===== src/rtl/pipe_skid_reg.sv =====
// pipe_skid_reg: generic valid/ready pipeline stage with a two-entry skid buffer.
// The main entry drives every out_* port. The skid entry holds one extra beat,
// so in_ready is a plain register bit with no combinational path from out_ready.
// The stall/flush/cpu_en semantics and the hazard flags used by the forwarding
// unit are the same as in the fixed-field ID/EX register this stage replaces.
// Optional feature: define PIPE_SKID_STAT_EN to add the stall_cycles
// backpressure counter and its output port.
module pipe_skid_reg #(
  parameter int DATA_WIDTH     = 160,
  parameter int GPR_ADDR_WIDTH = 5,
  parameter int STAT_WIDTH     = 32
) (
  input  logic                      clk,
  input  logic                      rst,
  input  logic                      cpu_en,
  input  logic                      flush,
  input  logic                      in_valid,
  output logic                      in_ready,
  input  logic [DATA_WIDTH-1:0]     in_data,
  input  logic                      in_gpr_we,
  input  logic                      in_is_load,
  input  logic [GPR_ADDR_WIDTH-1:0] in_dst_addr,
  output logic                      out_valid,
  input  logic                      out_ready,
  output logic [DATA_WIDTH-1:0]     out_data,
  output logic                      out_gpr_we,
  output logic                      out_is_load,
  output logic [GPR_ADDR_WIDTH-1:0] out_dst_addr,
  output logic                      load_in_stage,
`ifdef PIPE_SKID_STAT_EN
  output logic [STAT_WIDTH-1:0]     stall_cycles,
`endif
  output logic                      alu2gpr_in_stage
);

  // The state encoding is chosen so that bit 0 is "main entry valid" and bit 1
  // is "skid entry valid". out_valid and in_ready are then single flop bits.
  typedef enum logic [1:0] {
    ST_EMPTY = 2'b00,
    ST_FULL  = 2'b01,
    ST_SKID  = 2'b11
  } state_e;

  state_e                    state_q, state_d;
  logic [DATA_WIDTH-1:0]     main_data_q, main_data_d;
  logic                      main_gpr_we_q, main_gpr_we_d;
  logic                      main_is_load_q, main_is_load_d;
  logic [GPR_ADDR_WIDTH-1:0] main_dst_q, main_dst_d;
  logic [DATA_WIDTH-1:0]     skid_data_q, skid_data_d;
  logic                      skid_gpr_we_q, skid_gpr_we_d;
  logic                      skid_is_load_q, skid_is_load_d;
  logic [GPR_ADDR_WIDTH-1:0] skid_dst_q, skid_dst_d;

  logic in_fire;
  logic out_fire;

  assign out_valid = state_q[0];
  assign in_ready  = ~state_q[1];

  assign in_fire  = cpu_en & in_valid & in_ready;
  assign out_fire = cpu_en & out_valid & out_ready;

  assign out_data     = main_data_q;
  assign out_gpr_we   = main_gpr_we_q;
  assign out_is_load  = main_is_load_q;
  assign out_dst_addr = main_dst_q;

  // Hazard flags look only at the head beat; a beat in the skid entry has not
  // reached this stage from the forwarding unit's point of view.
  assign load_in_stage    = out_valid & main_gpr_we_q & main_is_load_q;
  assign alu2gpr_in_stage = out_valid & main_gpr_we_q & ~main_is_load_q;

  // Next-state and next-entry logic. flush wins over any handshake transfer.
  always_comb begin
    state_d        = state_q;
    main_data_d    = main_data_q;
    main_gpr_we_d  = main_gpr_we_q;
    main_is_load_d = main_is_load_q;
    main_dst_d     = main_dst_q;
    skid_data_d    = skid_data_q;
    skid_gpr_we_d  = skid_gpr_we_q;
    skid_is_load_d = skid_is_load_q;
    skid_dst_d     = skid_dst_q;

    if (flush) begin
      state_d        = ST_EMPTY;
      main_data_d    = '0;
      main_gpr_we_d  = 1'b0;
      main_is_load_d = 1'b0;
      main_dst_d     = '0;
      skid_data_d    = '0;
      skid_gpr_we_d  = 1'b0;
      skid_is_load_d = 1'b0;
      skid_dst_d     = '0;
    end else begin
      unique case (state_q)
        ST_EMPTY: begin
          if (in_fire) begin
            state_d        = ST_FULL;
            main_data_d    = in_data;
            main_gpr_we_d  = in_gpr_we;
            main_is_load_d = in_is_load;
            main_dst_d     = in_dst_addr;
          end
        end
        ST_FULL: begin
          if (in_fire && out_fire) begin
            main_data_d    = in_data;
            main_gpr_we_d  = in_gpr_we;
            main_is_load_d = in_is_load;
            main_dst_d     = in_dst_addr;
          end else if (in_fire) begin
            state_d        = ST_SKID;
            skid_data_d    = in_data;
            skid_gpr_we_d  = in_gpr_we;
            skid_is_load_d = in_is_load;
            skid_dst_d     = in_dst_addr;
          end else if (out_fire) begin
            state_d = ST_EMPTY;
          end
        end
        ST_SKID: begin
          // in_ready is low here, so only the drain side can move.
          if (out_fire) begin
            state_d        = ST_FULL;
            main_data_d    = skid_data_q;
            main_gpr_we_d  = skid_gpr_we_q;
            main_is_load_d = skid_is_load_q;
            main_dst_d     = skid_dst_q;
            skid_data_d    = '0;
            skid_gpr_we_d  = 1'b0;
            skid_is_load_d = 1'b0;
            skid_dst_d     = '0;
          end
        end
        default: begin
          state_d = ST_EMPTY;
        end
      endcase
    end
  end

`ifdef PIPE_SKID_STAT_EN
  logic [STAT_WIDTH-1:0] stall_q, stall_d;

  // Backpressure counter: counts enabled cycles where the head beat is
  // blocked. It saturates instead of wrapping, and only rst clears it.
  always_comb begin
    stall_d = stall_q;
    if (cpu_en && out_valid && !out_ready && !(&stall_q)) begin
      stall_d = stall_q + 1'b1;
    end
  end

  // Counter register.
  always_ff @(posedge clk) begin
    if (rst) begin
      stall_q <= '0;
    end else begin
      stall_q <= stall_d;
    end
  end

  assign stall_cycles = stall_q;
`endif

  // Stage registers. Reset clears everything. flush is applied through the
  // _d logic so that it also takes effect when cpu_en is low.
  always_ff @(posedge clk) begin
    if (rst) begin
      state_q        <= ST_EMPTY;
      main_data_q    <= '0;
      main_gpr_we_q  <= 1'b0;
      main_is_load_q <= 1'b0;
      main_dst_q     <= '0;
      skid_data_q    <= '0;
      skid_gpr_we_q  <= 1'b0;
      skid_is_load_q <= 1'b0;
      skid_dst_q     <= '0;
    end else if (cpu_en || flush) begin
      state_q        <= state_d;
      main_data_q    <= main_data_d;
      main_gpr_we_q  <= main_gpr_we_d;
      main_is_load_q <= main_is_load_d;
      main_dst_q     <= main_dst_d;
      skid_data_q    <= skid_data_d;
      skid_gpr_we_q  <= skid_gpr_we_d;
      skid_is_load_q <= skid_is_load_d;
      skid_dst_q     <= skid_dst_d;
    end
  end

endmodule


===== config.mk =====
export PLATFORM = ihp-sg13g2
export DESIGN_NAME = pipe_skid_reg
export DESIGN_NICKNAME = d
export VERILOG_FILES = /design/src/rtl/pipe_skid_reg.sv
export SDC_FILE = /design/constraint.sdc
export NUM_CORES = 1
export LEC_CHECK = 0
export ABC_AREA = 0
export BUFFER_PORTS_ARGS = -buffer_cell sg13g2_buf_1
export CORE_UTILIZATION = 51
export DETAILED_ROUTE_END_ITERATION = 10
export PLACE_DENSITY_LB_ADDON = 0.15
export SYNTH_ARGS = -nofsm -noshare
export SYNTH_HDL_FRONTEND = slang
export SYNTH_SLANG_ARGS = --single-unit

===== constraint.sdc =====
create_clock -name clk -period 1.2 [get_ports clk]
set_clock_uncertainty 0.15 [all_clocks]
set_input_delay 0.3 -clock clk [delete_from_list [all_inputs] [get_ports clk]]
set_output_delay 0.3 -clock clk [all_outputs]
set_load 0.02 [all_outputs]

# After elaboration in Yosys (flattened, before gate mapping)
# Cells that the tools add are included.
dict set report word_totals {
  regBits 336
  output_inout_bits 171
  wordCells 76
}
dict set report classes {
  n_eq_ne 8
  n_mux 42
  bitwise 9
  n_reduce_logical 8
}
# cell n
set op_table {}
lappend op_table {{2-to-1 mux 160 bit} 7}
lappend op_table {{case mux 160 bit (3 select lines)} 1}
lappend op_table {{case mux 160 bit (2 select lines)} 1}
lappend op_table {{2-to-1 mux 5 bit} 7}
lappend op_table {{inequality test 3 bit (second input constant)} 5}
lappend op_table {{case mux 5 bit (3 select lines)} 1}
lappend op_table {{AND reduction 5 bit} 3}
lappend op_table {{2-to-1 mux 1 bit} 13}
lappend op_table {{2-to-1 mux 2 bit} 6}
lappend op_table {{case mux 5 bit (2 select lines)} 1}
lappend op_table {{bitwise AND 1 bit} 7}
lappend op_table {{case mux 1 bit (3 select lines)} 2}
lappend op_table {{case mux 2 bit (3 select lines)} 1}
lappend op_table {{inequality test 4 bit (second input constant)} 1}
lappend op_table {{case mux 1 bit (2 select lines)} 2}
lappend op_table {{nonzero test 4 bit} 1}
lappend op_table {{nonzero test 3 bit} 1}
lappend op_table {{== test 2 x 1 -> 1 bit (second input constant)} 1}
lappend op_table {{== test 2 bit (second input constant)} 1}
lappend op_table {{zero test 2 bit} 1}
lappend op_table {{NOT 1 bit} 2}
lappend op_table {{logical AND 1 bit} 1}
lappend op_table {{logical OR 1 bit} 1}

# Longest topological paths before layout
# Gate-level depths: netlist of the first run.
dict set report logic_depth {
  ltp_word 7
  mapped_depth 8
  ltp_nobuf 4
}

# Worst setup path before layout of the first run
# OpenSTA, ideal clock, no wires.
dict set report synth_timing {
  path_type {input-to-reg}
  startpoint {in out_ready}
  endpoint {reg skid_data_q[100]}
  setup_time_ns 0.126
  arrival_ns 0.953
  required_time_ns 0.924
  slack_ns -0.029
  stages 7
  cell_sequence {nand2b_1 > o21ai_1 > buf_8 > buf_16 > buf_8 > nand4_1 > a21oi_1}
}
dict set report synth_via {
  elab_chain_cells 4
  word_cells_on_any_way 5
  classes_between {2 x eq/ne; 1 x bitwise; 2 x reduce/logical}
}
# element line
set synth_rtl {}
lappend synth_rtl {{start: declaration} 24} ;# input logic out_ready,
lappend synth_rtl {{bitwise AND 1 bit (*)} 61} ;# assign out_fire = cpu_en & out_valid & out_ready;
lappend synth_rtl {{logical AND 1 bit} 107} ;# if (in_fire && out_fire) begin
lappend synth_rtl {{inequality test 3 bit (no source line)} -}
lappend synth_rtl {{AND reduction 5 bit (no source line) (*)} -}
lappend synth_rtl {{end signal: assignment} 186} ;# skid_data_q <= skid_data_d;
lappend synth_rtl {{end: declaration} 49} ;# logic [DATA_WIDTH-1:0] skid_data_q, skid_data_d;
# Mark *: on every way between the ends. The rest lies on a longest branch, timed or not.
# A chain may end at the register's enable or synchronous reset.

# Worst setup path after layout of the first run
dict set report layout_timing {
  startpoint {reg state_q[1]}
  endpoint {reg skid_data_q[3]}
}
dict set report layout_via {
  elab_chain_cells 5
  word_cells_on_any_way 12
  classes_between {5 x eq/ne; 2 x mux; 2 x bitwise; 3 x reduce/logical}
}
# element line
set layout_rtl {}
lappend layout_rtl {{start: declaration} 44} ;# state_e state_q, state_d;
lappend layout_rtl {{start signal: assignment} 181} ;# state_q <= state_d;
lappend layout_rtl {{NOT 1 bit} 58} ;# assign in_ready = ~state_q[1];
lappend layout_rtl {{bitwise AND 1 bit} 60} ;# assign in_fire = cpu_en & in_valid & in_ready;
lappend layout_rtl {{logical AND 1 bit} 107}
lappend layout_rtl {{inequality test 3 bit (no source line)} -}
lappend layout_rtl {{AND reduction 5 bit (no source line)} -}
# Several ways; a longest one is shown, not always the timed one.

==> results of run 1 <==
==> cells in the final DEF, fill, tap and decap left out, types with 3 or more instances in the layout <==
cell type | synthesis | layout
sg13g2_nor3_1 | 156 | 5
sg13g2_mux2_1 | 168 | 168
sg13g2_nor3_2 | 11 | 162
sg13g2_buf_1 | 41 | 417
sg13g2_nor2_1 | 335 | 107
sg13g2_a21oi_1 | 168 | 165
sg13g2_a21oi_2 | 0 | 3
sg13g2_dfrbpq_2 | 0 | 3
sg13g2_buf_2 | 34 | 51
sg13g2_buf_8 | 66 | 131
sg13g2_buf_4 | 46 | 35
sg13g2_nand2_1 | 6 | 3
sg13g2_nor2_2 | 0 | 228
sg13g2_nand2b_1 | 3 | 3
sg13g2_o21ai_1 | 169 | 169
sg13g2_dfrbpq_1 | 336 | 333
sg13g2_tiehi | 1 | 336
sg13g2_nand2_2 | 0 | 3
sg13g2_buf_16 | 5 | 203
sg13g2_nand4_1 | 167 | 167
sg13g2_dlygate4sd3_1 | 0 | 22
==> where the power goes <==
part | switching, W | total (W) | internal, W
sequential | 0.0000894 | 0.0155 | 0.0154
combinational | 0.00152 | 0.00320 | 0.00168
clock | 0.00346 | 0.00978 | 0.00633
==> cell type report <==
class	count	area [um^2]
multi-input cells	1190	14060
tie cells	336	2439
clock buffers	57	2390
inverters	2	23.59
repair buffers	802	14260
flip-flops and latches	336	16470
fillers	1977	11450
==> state kept, by name, indices dropped and copies added (netlist names) <==
signal and count:
skid_is_load_q 1, skid_dst_q 5, state_q 2, skid_data_q 160
out_dst_addr 5, out_gpr_we 1, out_is_load 1, skid_gpr_we_q 1
out_data 160
==> worst register-to-register path: cells and delay by family, from the launching register on <==
family,cells,stage delay [ps]
simple gates,1,200
buf+inv,4,460
compound gates,2,280
flops,1,200
==> routing by layer <==
layer   vias up  global-route usage (%)
Metal1     8099                       -
Metal2     8056                   34.21
Metal3      732                   18.71
Metal4       18                  0.5533
Metal5        -                       0
==> final timing paths <==
| check | to | slack, ps | cells after the start |
|---|---|---|---|
| worst max-delay path | skid_data_q[3]$_SDFFE_PP0P_ | -220 | 7 |
| worst min-delay path | skid_data_q[128]$_SDFFE_PP0P_ | 30 | 3 |
| worst max register to register | skid_data_q[3]$_SDFFE_PP0P_ | -220 | 7 |
| worst min register to register | skid_data_q[83]$_SDFFE_PP0P_ | 150 | 2 |
==> kinds of logic after synthesis <==
kind of cell	after synthesis	synth area share, %
buf+inv	194	9.701
other cells	1	0.02293
compound gates	338	9.707
mux	169	9.696
flops	336	52.02
simple gates	683	18.86
==> what timing repair did <==
| action | in CTS | in global routing |
|---|---|---|
| pin swaps | 324 | 307 |
| endpoints found under the hold margin | 20 | 2 |
| setup buffers | 70 | 34 |
| endpoints found under the setup margin | 337 | 344 |
| resized for setup | 607 | 261 |
| hold buffers | 20 | 2 |
==> through the flow <==
step	hold WS, ps	setup WS (ps)	instances
after global routing	-0.2089	-250.0	2723
final	28.27	-219.0	2723
after detailed placement	143.7	-385.6	2575
after floorplan	132.6	-28.66	2056
after CTS	0.9442	-156.2	2717
after global placement	138.9	-333.9	2571
==> results.md, run 1 <==
- The required time at the endpoint of the critical path is 1240 ps.
- The detailed router's first-iteration violation count is 1,423.
- Across the run, the number of max-cap violations was 0.
- By count the netlist is led by sg13g2_dfrbpq_1, sg13g2_nor2_1, sg13g2_o21ai_1.
- By instance count, the cell type seen most on the critical path is sg13g2_buf_8.
- The width of the chip is 284.1 um.
- The netlist uses 24 different library cells.
- The count of nets left with antenna violations after detail routing is 0.
- After detailed routing, the number of remaining DRC violations is 0.
- The routed length on Metal2 is 47,690 um.
- The cell family contributing the most delay on the critical path is buffers and inverters.
- The initial antenna violation count was 0.
- The total global-route track usage is 12.96%.
- The initial core utilization is 51.80%.
- Detailed routing placed a total of 34,370 um of wire on Metal3.
- In this run the count of I/O pins placed on the die edge is 344.
- The critical path is of the register to register type.
- Input and output buffers added on the ports amount to 343.
- The vertical die dimension is 284.1 um.
- The max-slew violation count is 0.
- Across all layers, the routed design uses approximately 17,000 vias.
- The end-of-flow core utilization is about four fifths.
- From synthesis to final layout, the design area changed by 56.87%.
- The final design instance area without fill is a little under 50,000 um^2.
- Dividing the detail-routed wire length by the instance count gives 32.10 um.
- The top-area cell type share of the netlist area is between 50% and 60%.
- The cell area after technology mapping is 31,640 um^2.
- Synthesis inferred 336 register bits.
- The total die area is 80,710 um^2.
- The H-tree was split into 3 levels.
- The nature of the critical path endpoint is a register.
- Clock tree synthesis inserted a total of 51 buffers.
- The max-fanout violation count came to 0.
- After the last flow step, the layout net total stands at 2,892.
- TritonCTS built the clock tree.
- The largest area contributor in the synthesized netlist is sg13g2_dfrbpq_1.
- In this run the worst setup path begins at state_q[1]$_SDFFE_PP0P_.
- Global routing finished with a remaining overflow of 0.
- The worst setup path is launched from a register.
- The number of core rows is 65.
- The startpoint identified for the worst register-to-register timing path is state_q[1]$_SDFFE_PP0P_.
- In the post-synthesis netlist, the biggest area contributors are sg13g2_dfrbpq_1, sg13g2_mux2_1, sg13g2_nor2_1.
- The Metal4 wire length is about 5200 um.
- The placed instances occupy a cell area of 39,030 um^2.
- The longest individual stage delay on the worst path is 200 ps.
- The final weighted congestion in routability-driven placement is 0.5543.
- Setup violations remaining at the end of the flow were counted as ~340.
- The root buffer selected by CTS is sg13g2_buf_8.
- The flow ran to the end, but the final reports show violations.
- The number of buffers and inverters on the critical path is 4.
- STA puts the critical path data arrival time at about 1500 ps.
- The vias per cell is 6.208.
- The worst-margin pin slew is 232.0 ps.
- The signal on the critical path passes through buf_8, o21ai_1, buf_8, buf_8, buf_16, nand4_1, a21oi_1.
- The normalized max-slew margin is between 90% and 100%.
- The static leakage is 1286 nW.
- Entering global routing, the biggest net connects 9 pins.
- For this run, the number of Yosys warnings is 1.
- The maximum count of clock buffers along a single path is 3.
- The highest layer used for signal routing is Metal5.
- The number of tap cells inserted is 0.
- The average size of a mapped cell is 18.39 um^2.
- The startpoint of the tightest hold check path is in_data[128].
- sg13g2_dfrbpq_1 is the most common cell in the netlist.
- The number of detailed-routing iterations run before antenna repair is 5.
- The count of mapped cells out of synthesis is 1,721.
- The final sum of negative setup slack is -34,920 ps.
- Dividing the final minimum period by the clock period gives 118.2%.
- The design draws 0.02849 W.
- The detailed placement HPWL is 57,320 um.
- The region available for standard cell placement spans 61,090 um^2.
- The routed wire length is 87,410 um.
- The final reports fail on setup timing.
- Along the worst path, the maximum fanout reaches 8.
- The number of hold violations in the final report was 0.
- The wire length of the first global-routing pass is 124,300 um.
- The count of inserted antenna diode cells is 0.
- The via count of the first global-routing pass is between 15,000 and 20,000.
- The path class of the tightest hold or removal check is primary input to register.
- In the final layout, the share of cells above drive strength 1 is a little under a third.
- The most used flip-flop cell after synthesis is sg13g2_dfrbpq_1.
- After clock tree synthesis, the clock-pin slew on the worst setup and hold paths is 30 ps.
- In this run the power density over the cells is approximately 570 nW/um^2.
- The maximum frequency from static timing analysis is 704.7 MHz.
- The worst-case setup margin in the final layout is -219.0 ps.
- The sequential fraction of the synthesis area is 52.02%.
- The worst IR drop on VDD is 0.01071 V.
- The minimum clock period after layout is approximately 1400 ps.
- The largest individual stage delay along the critical path comes from the cell sg13g2_dfrbpq_2.
- Clock tree synthesis found a total of 336 sinks.
- For the worst-skew pair, the clock arrives at the later sink with an insertion delay of 320 ps.
- Setup repair after global routing could not meet its margin everywhere.
Note: power is estimated with default switching activity, not from simulation.
==> inputs of run 2 (changes only) <==
--- a/config.mk
+++ b/config.mk
@@ -8,6 +8,7 @@
 export ABC_AREA = 0
 export BUFFER_PORTS_ARGS = -buffer_cell sg13g2_buf_1
 export CORE_UTILIZATION = 51
+export CTS_BUF_LIST = sg13g2_buf_16
 export DETAILED_ROUTE_END_ITERATION = 10
 export PLACE_DENSITY_LB_ADDON = 0.15
 export SYNTH_ARGS = -nofsm -noshare
==> run 2 against run 1 <==
The flow still finishes with violations (setup timing). Die area stayed put. Sequential power hardly changed. Wire length is 10% lower. Critical path depth is 1 higher. Critical path type unchanged.
==> results.md, run 2 (synthesis results as in run 1) <==
- The floorplan step set the die width to 284.1 um.
- The number of sinks driven by the clock tree is roughly 340.
- The worst-case setup margin in the final layout is -172.5 ps.
- Leaving out fill and tap cells, the most frequent cells in the layout are sg13g2_buf_1, sg13g2_tiehi, sg13g2_dfrbpq_1.
- At the worst endpoint, the required time is 1190 ps.
- For the finished layout, the period the worst path requires is 1373 ps.
- The via count of the first global-routing pass is 16,050.
- The routed wire length is 78,470 um.
- The critical setup path kind is register to register.
- The number of hold violations in the final report is 0.
- The commonest non-fill, non-tap cell in the layout is sg13g2_buf_1.
- Routability-driven placement finished with a final weighted congestion of 0.5543.
- The power dissipated by switching net loads is 0.004943 W.
- Setup violations remaining at the end of the flow were counted as 330.
- The max-capacitance violation count is 0.
- From bottom edge to top edge, the die measures between 200 and 300 um.
- The final sum of negative setup slack is -19,650 ps.
- Static timing analysis puts the maximum clock frequency at 728.6 MHz.
- Global routing used roughly an eighth of the available tracks across all layers.
- The detailed router placed 15,770 vias in this run.
- The die covers 80,710 um^2.
- The largest net degree at the start of global routing is 9.
- In the final layout, the share of cells above drive strength 1 is 28.25%.
- The max-fanout violation count is 0.
- From synthesis to final layout, the design area changed by 48.90%.
- In this run, the number of DRC markers left after iteration 0 of detailed routing was roughly 1,000.
- Net switching is 17.28% of the power.
- The number of core rows is 65.
- During tapcell insertion the tool placed 0 well taps.
- The max-slew violation count is 0.
- The clock transition time at the flip-flop clock pins of the worst setup and hold paths is 20 ps.
- STA puts the critical path data arrival time at approximately 1400 ps.
- Setup repair after global routing could not meet its margin everywhere.
- The root buffer selected by CTS is sg13g2_buf_16.
- The internal portion of total power is approximately 0.024 W.
- The later pin in the worst-skew pair is clocked with a latency of 280 ps.
- TritonCTS built the clock tree.
- The worst-margin pin slew is between 200 and 250 ps.
- STA classifies the critical path startpoint as a register.
- The detailed placement HPWL is 57,320 um.
- The flow ran to the end, but the final reports show violations.
- The initial antenna violation count is 0.
- The checks that failed: setup timing.
- The standard cell core area is 61,090 um^2.
- The worst IR drop on VDD is between 0.009 and 0.01 V.
- After layout, the worst path uses 114.4% of the clock period.
- The cts-stage hold buffer count is 0.
- The class of the worst hold path is primary input to register.
- The analysis attributes to cell leakage a power of 1347 nW.
- After detailed routing, the average wire length per cell comes to 29.36 um.
- The H-tree was split into 3 levels.
- Of all nets on the critical path, the largest fanout is 8.
- In this run the power density over the cells is 607.2 nW/um^2.
- In this run the tool buffered the top-level ports with 343 buffer cells.
- Cells fill between 70% and 80% of the core in the end.
- The sequential share of power is 54.2%.
- The pre-antenna-repair detailed-routing pass consisted of 5 iterations.
- In the routed design, unresolved DRC markers number 0.
- 344 I/O pins were placed.
- Headroom to the max-slew limit came out at 91.26%.
- Of the total power, combinational logic draws 9.5%.
- The vias per cell is 5.901.
- The nature of the critical path endpoint is a register.
- The number of clock buffers added by TritonCTS is 51.
- The final-stage net count is approximately 2,800.
- The total congestion overflow after global routing is 0.
- The count of nets left with antenna violations after detail routing is 0.
- The count of inserted antenna diode cells is 0.
- The initial core utilization is 51.80%.
- The maximum count of clock buffers along a single path is 3.
- Of the total power, the clock network draws 36.3%.
- The first global-routing pass estimated roughly 110,000 um of wire.
==> run 2: stage by stage <==
stage	power (W)	instance area, um^2	setup WS, ps	hold slack, ps	instances
floorplan	0.01678	34090	-28.66	132.6	2056
CTS	0.02832	44870	-119.0	20.69	2655
global route	0.02924	47120	-221.9	24.25	2673
detailed placement	0.01757	39030	-385.6	143.7	2575
finish	0.02861	47120	-172.5	60.14	2673
global placement	0.01755	39000	-333.9	138.9	2571
==> run 2: power by group through the flow <==
stage / logic [W] / clock network, W / registers, W
after global placement: 0.00193 / 0 / 0.0156
after floorplan: 0.00108 / 0 / 0.0157
after CTS: 0.00242 / 0.0104 / 0.0155
final: 0.00272 / 0.0104 / 0.0155
after global routing: 0.00290 / 0.0108 / 0.0155
after detailed placement: 0.00195 / 0 / 0.0156
==> run 2: final timing paths <==
check,start,cells after the start,end,slack (ps)
setup / recovery,state_q[1]$_SDFFE_PP0P_,8,skid_data_q[157]$_SDFFE_PP0P_,-170
hold / removal,in_data[39],3,skid_data_q[39]$_SDFFE_PP0P_,60
setup reg to reg,state_q[1]$_SDFFE_PP0P_,8,skid_data_q[157]$_SDFFE_PP0P_,-170
hold reg to reg,skid_data_q[83]$_SDFFE_PP0P_,2,skid_data_q[83]$_SDFFE_PP0P_,150
==> run 2: area by class of cell <==
cell class | instances | area, um^2
clock buffer | 57 | 2586
timing repair buffer | 752 | 11750
tie | 336 | 2439
inverter | 2 | 12.70
fill | 2286 | 13970
multi-input combinational | 1190 | 13870
sequential | 336 | 16460
==> run 2: repair_timing <==
item	CTS	global route
setup buffers	24	22
gates resized for setup	397	252
pin swaps	165	184
setup endpoints to repair	336	338
==> run 2: routing by layer <==
layer / share of wire, % / routed length [um] / track usage (%)
Metal2: 56 / 43700 / 30.96
Metal3: 41 / 31930 / 17.75
Metal4: 3.6 / 2836 / 0.2873
Metal5: 0.0089 / 7 / 0
==> run 2: critical path, cell delays in order (launching register included) <==
cell             delay [ps]
sg13g2_dfrbpq_2         200
sg13g2_buf_2             90
sg13g2_inv_2             50
sg13g2_mux2_1           180
sg13g2_buf_8            110
sg13g2_buf_8            100
sg13g2_buf_16            80
sg13g2_o21ai_1          160
sg13g2_a21oi_1          110
